### src/rtl/hazard_ctrl_if.sv
// hazard_ctrl_if: groups the pipeline-side hazard inputs (ID/EX register
// fields, redirect, data-memory handshake) and the pipeline-register control
// outputs produced by hazard_ctrl.
//   master : pipeline side, drives hazard inputs, receives enables/flushes
//   slave  : hazard_ctrl side
interface hazard_ctrl_if;
  logic [4:0] rs1_id;
  logic [4:0] rs2_id;
  logic       uses_rs1_id;
  logic       uses_rs2_id;
  logic [4:0] rd_ex;
  logic       mem_read_ex;
  logic       redirect_ex;
  logic       dmem_req;
  logic       dmem_ready;
  logic       pc_en;
  logic       if_id_en;
  logic       id_ex_en;
  logic       ex_mem_en;
  logic       if_id_flush;
  logic       id_ex_flush;

  modport master (
    output rs1_id, rs2_id, uses_rs1_id, uses_rs2_id, rd_ex,
           mem_read_ex, redirect_ex, dmem_req, dmem_ready,
    input  pc_en, if_id_en, id_ex_en, ex_mem_en, if_id_flush, id_ex_flush
  );

  modport slave (
    input  rs1_id, rs2_id, uses_rs1_id, uses_rs2_id, rd_ex,
           mem_read_ex, redirect_ex, dmem_req, dmem_ready,
    output pc_en, if_id_en, id_ex_en, ex_mem_en, if_id_flush, id_ex_flush
  );
endinterface

### src/rtl/hazard_ctrl.sv
// hazard_ctrl: pipeline hazard/stall controller.
//   clk, rst_n    : clock, asynchronous active-low reset
//   hz (slave)    : ID/EX hazard inputs, dmem handshake, register enables/flushes
//   err_clr       : clears the sticky memory-timeout flag
//   mem_wait      : controller is waiting on data memory
//   err_timeout   : sticky flag, memory freeze lasted TIMEOUT cycles
//   stall_cycles  : saturating count of stall/freeze cycles
//   flush_events  : saturating count of applied redirect flushes
// Enables/flushes are combinational (zero latency); status and counters are
// registered.
module hazard_ctrl #(
  parameter int TIMEOUT = 16,
  parameter int CNT_W   = 32
) (
  input  logic             clk,
  input  logic             rst_n,
  hazard_ctrl_if.slave     hz,
  input  logic             err_clr,
  output logic             mem_wait,
  output logic             err_timeout,
  output logic [CNT_W-1:0] stall_cycles,
  output logic [CNT_W-1:0] flush_events
);
  localparam int WCNT_W = $clog2(TIMEOUT + 1);
  localparam logic [WCNT_W-1:0] TIMEOUT_V = WCNT_W'(TIMEOUT);

  typedef enum logic [0:0] {ST_RUN = 1'b0, ST_WAIT = 1'b1} state_t;

  state_t            state_r;
  state_t            state_next_s;
  logic [WCNT_W-1:0] wait_cnt_r;
  logic [WCNT_W-1:0] wait_cnt_next_s;
  logic              freeze_s;
  logic              load_use_s;
  logic              err_set_s;
  logic              stall_inc_s;
  logic              flush_inc_s;

  // Hazard condition terms from the current pipeline contents.
  always_comb begin
    freeze_s   = hz.dmem_req & ~hz.dmem_ready;
    load_use_s = hz.mem_read_ex & (hz.rd_ex != 5'd0) &
                 ((hz.uses_rs1_id & (hz.rs1_id == hz.rd_ex)) |
                  (hz.uses_rs2_id & (hz.rs2_id == hz.rd_ex)));
    stall_inc_s = freeze_s | (load_use_s & ~hz.redirect_ex);
    flush_inc_s = hz.redirect_ex & ~freeze_s;
  end

  // Pipeline register control, priority freeze > redirect > load-use.
  // Everything is held off while reset is asserted.
  always_comb begin
    hz.pc_en       = 1'b0;
    hz.if_id_en    = 1'b0;
    hz.id_ex_en    = 1'b0;
    hz.ex_mem_en   = 1'b0;
    hz.if_id_flush = 1'b0;
    hz.id_ex_flush = 1'b0;
    if (!rst_n || freeze_s) begin
      hz.pc_en = 1'b0;
    end else if (hz.redirect_ex) begin
      // Squashing the dependent instruction makes any load-use moot.
      hz.pc_en       = 1'b1;
      hz.if_id_en    = 1'b1;
      hz.id_ex_en    = 1'b1;
      hz.ex_mem_en   = 1'b1;
      hz.if_id_flush = 1'b1;
      hz.id_ex_flush = 1'b1;
    end else if (load_use_s) begin
      // Hold PC and IF/ID, inject a bubble into ID/EX.
      hz.id_ex_en    = 1'b1;
      hz.ex_mem_en   = 1'b1;
      hz.id_ex_flush = 1'b1;
    end else begin
      hz.pc_en     = 1'b1;
      hz.if_id_en  = 1'b1;
      hz.id_ex_en  = 1'b1;
      hz.ex_mem_en = 1'b1;
    end
  end

  // Memory-wait FSM next state and saturating wait counter.
  always_comb begin
    state_next_s    = state_r;
    wait_cnt_next_s = wait_cnt_r;
    case (state_r)
      ST_RUN: begin
        if (freeze_s) begin
          state_next_s    = ST_WAIT;
          wait_cnt_next_s = WCNT_W'(1);
        end else begin
          wait_cnt_next_s = WCNT_W'(0);
        end
      end
      ST_WAIT: begin
        if (freeze_s) begin
          if (wait_cnt_r != TIMEOUT_V) begin
            wait_cnt_next_s = wait_cnt_r + WCNT_W'(1);
          end else begin
            wait_cnt_next_s = wait_cnt_r;
          end
        end else begin
          state_next_s    = ST_RUN;
          wait_cnt_next_s = WCNT_W'(0);
        end
      end
      default: begin
        state_next_s    = ST_RUN;
        wait_cnt_next_s = WCNT_W'(0);
      end
    endcase
    // Fires only on the transition into TIMEOUT, not while saturated there.
    err_set_s = freeze_s & (wait_cnt_next_s == TIMEOUT_V) & (wait_cnt_r != TIMEOUT_V);
  end

  // FSM state and wait counter registers.
  always_ff @(posedge clk or negedge rst_n) begin
    if (!rst_n) begin
      state_r    <= ST_RUN;
      wait_cnt_r <= WCNT_W'(0);
    end else begin
      state_r    <= state_next_s;
      wait_cnt_r <= wait_cnt_next_s;
    end
  end

  // Sticky timeout flag; a set on the same edge wins over a clear.
  always_ff @(posedge clk or negedge rst_n) begin
    if (!rst_n) begin
      err_timeout <= 1'b0;
    end else if (err_set_s) begin
      err_timeout <= 1'b1;
    end else if (err_clr) begin
      err_timeout <= 1'b0;
    end else begin
      err_timeout <= err_timeout;
    end
  end

  // Saturating performance counters.
  always_ff @(posedge clk or negedge rst_n) begin
    if (!rst_n) begin
      stall_cycles <= CNT_W'(0);
      flush_events <= CNT_W'(0);
    end else begin
      if (stall_inc_s && (stall_cycles != {CNT_W{1'b1}})) begin
        stall_cycles <= stall_cycles + CNT_W'(1);
      end
      if (flush_inc_s && (flush_events != {CNT_W{1'b1}})) begin
        flush_events <= flush_events + CNT_W'(1);
      end
    end
  end

  assign mem_wait = (state_r == ST_WAIT);
endmodule

### src/flat_wrapper.sv
// flat-port wrapper written by rule: the top's interface ports become plain ports
module hazard_ctrl_flat 
#(
  parameter int TIMEOUT = 16,
  parameter int CNT_W   = 32
)
  (clk, rst_n, err_clr, mem_wait, err_timeout, stall_cycles, flush_events, hz_rs1_id, hz_rs2_id, hz_uses_rs1_id, hz_uses_rs2_id, hz_rd_ex, hz_mem_read_ex, hz_redirect_ex, hz_dmem_req, hz_dmem_ready, hz_pc_en, hz_if_id_en, hz_id_ex_en, hz_ex_mem_en, hz_if_id_flush, hz_id_ex_flush);
  hazard_ctrl_if hz_i ();
  input  logic clk;
  input  logic rst_n;
  input  logic err_clr;
  output logic mem_wait;
  output logic err_timeout;
  output logic [CNT_W-1:0] stall_cycles;
  output logic [CNT_W-1:0] flush_events;
  input wire logic [$bits(hz_i.rs1_id)-1:0] hz_rs1_id;
  input wire logic [$bits(hz_i.rs2_id)-1:0] hz_rs2_id;
  input wire logic [$bits(hz_i.uses_rs1_id)-1:0] hz_uses_rs1_id;
  input wire logic [$bits(hz_i.uses_rs2_id)-1:0] hz_uses_rs2_id;
  input wire logic [$bits(hz_i.rd_ex)-1:0] hz_rd_ex;
  input wire logic [$bits(hz_i.mem_read_ex)-1:0] hz_mem_read_ex;
  input wire logic [$bits(hz_i.redirect_ex)-1:0] hz_redirect_ex;
  input wire logic [$bits(hz_i.dmem_req)-1:0] hz_dmem_req;
  input wire logic [$bits(hz_i.dmem_ready)-1:0] hz_dmem_ready;
  output wire logic [$bits(hz_i.pc_en)-1:0] hz_pc_en;
  output wire logic [$bits(hz_i.if_id_en)-1:0] hz_if_id_en;
  output wire logic [$bits(hz_i.id_ex_en)-1:0] hz_id_ex_en;
  output wire logic [$bits(hz_i.ex_mem_en)-1:0] hz_ex_mem_en;
  output wire logic [$bits(hz_i.if_id_flush)-1:0] hz_if_id_flush;
  output wire logic [$bits(hz_i.id_ex_flush)-1:0] hz_id_ex_flush;
  assign hz_i.rs1_id = hz_rs1_id;
  assign hz_i.rs2_id = hz_rs2_id;
  assign hz_i.uses_rs1_id = hz_uses_rs1_id;
  assign hz_i.uses_rs2_id = hz_uses_rs2_id;
  assign hz_i.rd_ex = hz_rd_ex;
  assign hz_i.mem_read_ex = hz_mem_read_ex;
  assign hz_i.redirect_ex = hz_redirect_ex;
  assign hz_i.dmem_req = hz_dmem_req;
  assign hz_i.dmem_ready = hz_dmem_ready;
  assign hz_pc_en = hz_i.pc_en;
  assign hz_if_id_en = hz_i.if_id_en;
  assign hz_id_ex_en = hz_i.id_ex_en;
  assign hz_ex_mem_en = hz_i.ex_mem_en;
  assign hz_if_id_flush = hz_i.if_id_flush;
  assign hz_id_ex_flush = hz_i.id_ex_flush;
  hazard_ctrl #(.TIMEOUT(TIMEOUT), .CNT_W(CNT_W)) u_core (.clk(clk), .rst_n(rst_n), .hz(hz_i), .err_clr(err_clr), .mem_wait(mem_wait), .err_timeout(err_timeout), .stall_cycles(stall_cycles), .flush_events(flush_events));
endmodule
### config.mk
export PLATFORM = ihp-sg13g2
export DESIGN_NAME = hazard_ctrl_flat
export DESIGN_NICKNAME = d
export VERILOG_FILES = /design/src/rtl/hazard_ctrl_if.sv /design/src/rtl/hazard_ctrl.sv /design/src/flat_wrapper.sv
export SDC_FILE = /design/constraint.sdc
export NUM_CORES = 1
export LEC_CHECK = 0
export ABC_CLOCK_PERIOD_IN_PS = 2100
export BUFFER_PORTS_ARGS = -buffer_cell sg13g2_buf_2
export CORE_UTILIZATION = 53
export CTS_CLUSTER_DIAMETER = 80
export CTS_CLUSTER_SIZE = 8
export DETAILED_ROUTE_END_ITERATION = 8
export PLACE_DENSITY_LB_ADDON = 0.05
export SLEW_MARGIN = 15
export SYNTH_ARGS = -nofsm -noshare
export SYNTH_HDL_FRONTEND = slang
export SYNTH_SLANG_ARGS = --single-unit
### constraint.sdc
create_clock -name clk -period 2.1 [get_ports clk]
set_input_delay 0.63 -clock clk [delete_from_list [all_inputs] [get_ports clk]]
set_output_delay 0.63 -clock clk [all_outputs]
set_load 0.005 [all_outputs]
==> metrics <==
Reg2Reg Depth 7; xor/xnor cell area share of the yosys netlist between 10% and 20%; Metal2 Wirelength 6131 um; Rel. slew slack between 80 and 90%; WL Metal4 78 um; # DRC 0; crit end category primary output; reg2reg setup slack just over 500 ps; f_max about 0.48 GHz; yosys warns 1; layout cell share with drive strength beyond 1 28.19%; largest net degree at the start of global routing 17; IO Port Bufs 95; Placement Rows 28; Max IR drop VDD 5101 uV; Hold Path Class flop to flop; Hold WS between 200 and 300 ps; RSZ-0062 raised after global routing yes; net count after synthesis ~340; die area slightly above 20,000 um2; Core Box Area 11,380 um2; Overflow after GRT 0; initial antenna violation count 0; drt first-iter violations just under 100; final critical-path share of the clock period a little over nine tenths; worst-case clock buffer depth 2; fin util between 60% and 70%; Finished Layout Cells between 400 and 500; register area share after synthesis 56.18%; compound-gate portion of the synthesized area under 10%; crit-path max cell delay roughly 170 ps; number of distinct library cells after synthesis 27; max-fanout violation count 1; flops & latches, synth between 70 and 80; top cell type by total area after synthesis dfrbpq_1; crit path time final slightly above 2000 ps; Final setup viols 0; Worst Max-Slew Pin Slew between 300 and 400 ps; status complete, but fails checks; Slowest-stage cell, CP nor4_2; worst-path cell chain buf_2 > xor2_1 > nor4_2 > a22oi_1 > nor2_2 > nor2_2 > nor2_2 > buf_2; CTS tree done; worst skew pair latency 330 ps; Hold EP u_core.flush_events[23]; most frequent cell after synthesis dfrbpq_1; DP Wirelength approximately 8900 um; Pleak about 280 nW; largest family of logic cells by synthesized area simple AND/OR/NAND/NOR gates; post-synth top area share approximately 56%; via count about 2,600; n_diodes 0; router iterations before antenna repair 4; clock-pin slew on the worst setup and hold paths roughly 30 ps; drt total wl ~11,000 um; critical hold path startpoint u_core.flush_events[23]; CTS Buf Count 17; Synth Cell Area slightly above 6000 um2; crit path DAT approximately 1500 ps; DR vias/cell 5.800; Area growth, synth to finish 24.97%; H-tree depth 4; first-pass GRT wire length about 18,000 um; family with the most delay on the worst path simple AND/OR/NAND/NOR gates; Power per Cell Area 417.0 nW/um2; synth top area cells dfrbpq_1 56%, xnor2_1 12%, xor2_1 4.2%, nand4_1 3.9%, nand3_1 3.4%; Simple-Gate Fraction of Synth Area between 20% and 30%; CTS Hold Bufs 0; Clock Tree Root buf_4; startpoint types input port; Most common cell on crit path nor2_2; multiplexer share of the synthesized area ~1.2%; Setup TNS 0 ps; failing checks max-fanout violations; R2R Path Start u_core.flush_events[1]; DR WL/cell roughly 25 um; vias in the first global route between 2,000 and 3,000; # placed instances between 400 and 500; Metal3 wire len between 5000 and 6000 um; Initial Util a little over half; synth cell count leaders 71 x dfrbpq_1, 51 x xnor2_1, 24 x nand2_1, 23 x nand3_1, 22 x nand4_1; fin area roughly 7700 um2; max_cap viols 0; Ports between 90 and 100; Placed Area between 7000 and 8000 um2; Layout Nets between 400 and 500; fin. max-slew vios 0; die width around 140 um; All-Layer GR Usage ~7.7%; Detail Route Antenna Nets 0; crit-path max FO 3; Main synth FF type dfrbpq_1; worst path buffer plus inverter count 2; endpoints failing hold 0; Tap Cells 0; Setup Skew around 3.8 ps; Die H 143.1 um; Clock Sinks 71; Avg Inst Size Synth approximately 20 um2; FF-to-FF End u_core.flush_events[16]; hold depth 1; GPL Wtd Cong just over 0.5; CP Class input port to primary output; CP required 1470 ps; Mapped Cells roughly 310
cells in the final DEF (no fill, tap or decap):
master and instances:
a221oi_1 1, a21o_1 2, o21ai_1 6, buf_16 1, buf_2 96, nor3_1 2, xnor2_1 51, and3_1 6
nor2_1 14, xor2_1 18, nor4_1 2, or2_1 2, a21oi_2 1, a22oi_1 1, nor3_2 2, nor2_2 3
inv_2 1, buf_4 2, nand2b_1 5, dfrbpq_1 71, and2_1 14, or4_1 2, mux2_1 4, nand2_1 24
nand4_1 22, buf_8 17, and4_1 13, inv_1 17, nor4_2 5, nand3_1 23, a21oi_1 4, buf_1 22
worst register-to-register path: stages, from the launching register on:
cell and delay, ps:
dfrbpq_1 230, and4_1 220, nand4_1 250, or2_1 190, nor3_2 110, buf_1 180
nand4_1 170, xnor2_1 120
state kept, by name, summed over array words and instances (netlist names):
| register | cells |
|---|---|
| u_core.flush_events | 32 |
| u_core.wait_cnt_r | 5 |
| u_core.err_timeout | 1 |
| u_core.mem_wait | 1 |
| u_core.stall_cycles | 32 |
layout make-up:
cell class	count	area, um2
flip-flops and latches	71	3478
inverters	9	50.80
clock inverters	9	48.99
clock buffers	17	391.9
repair buffers	121	1114
multi-input cells	227	2653
fillers	525	3643
kinds of logic (layout without fill, tap and decap cells):
family,after synthesis,after routing
buffers and inverters,15,156
DFF,71,71
xor gates and xnor gates,69,69
and+or+nand+nor,139,139
AOI/OAI and AO/OA,15,15
muxes,4,4
how the worst max path moves through the flow:
stage	start	endpoint	depth (start not counted)
detailed placement	hz_rd_ex[3]	hz_if_id_en	7
global route	hz_rd_ex[0]	hz_id_ex_flush	8
floorplan	hz_rd_ex[3]	hz_pc_en	6
CTS	hz_rd_ex[4]	hz_if_id_en	7
global placement	hz_rd_ex[3]	hz_id_ex_flush	8
finish	hz_rd_ex[0]	hz_id_ex_flush	8
per-layer routing:
| metal | part of all wire, % | global-route usage, % |
|---|---|---|
| Metal5 | 0 | 0 |
| Metal3 | 45 | 12.61 |
| Metal2 | 54 | 19.11 |
| Metal4 | 0.69 | 0 |
metrics by stage:
stage               total power (W)  setup WS [ps]
global placement           0.002289         -62.17
CTS                        0.003243          2.042
finish                     0.003226          21.98
floorplan                  0.002137          180.1
global route               0.003345         -68.04
detailed placement         0.002295         -107.1
report_power, final:
| group | internal (W) | switching (W) |
|---|---|---|
| combinational | 0.000131 | 0.000104 |
| clock | 0.000586 | 0.000360 |
| sequential | 0.00197 | 0.0000792 |
repair_timing:
item / CTS / global route
gates resized for setup: 3 / 6
setup endpoints to repair: 3 / 3
pin swaps: 0 / 9
setup buffers: 0 / 1
No activity file was read; power rests on OpenSTA's default activity.
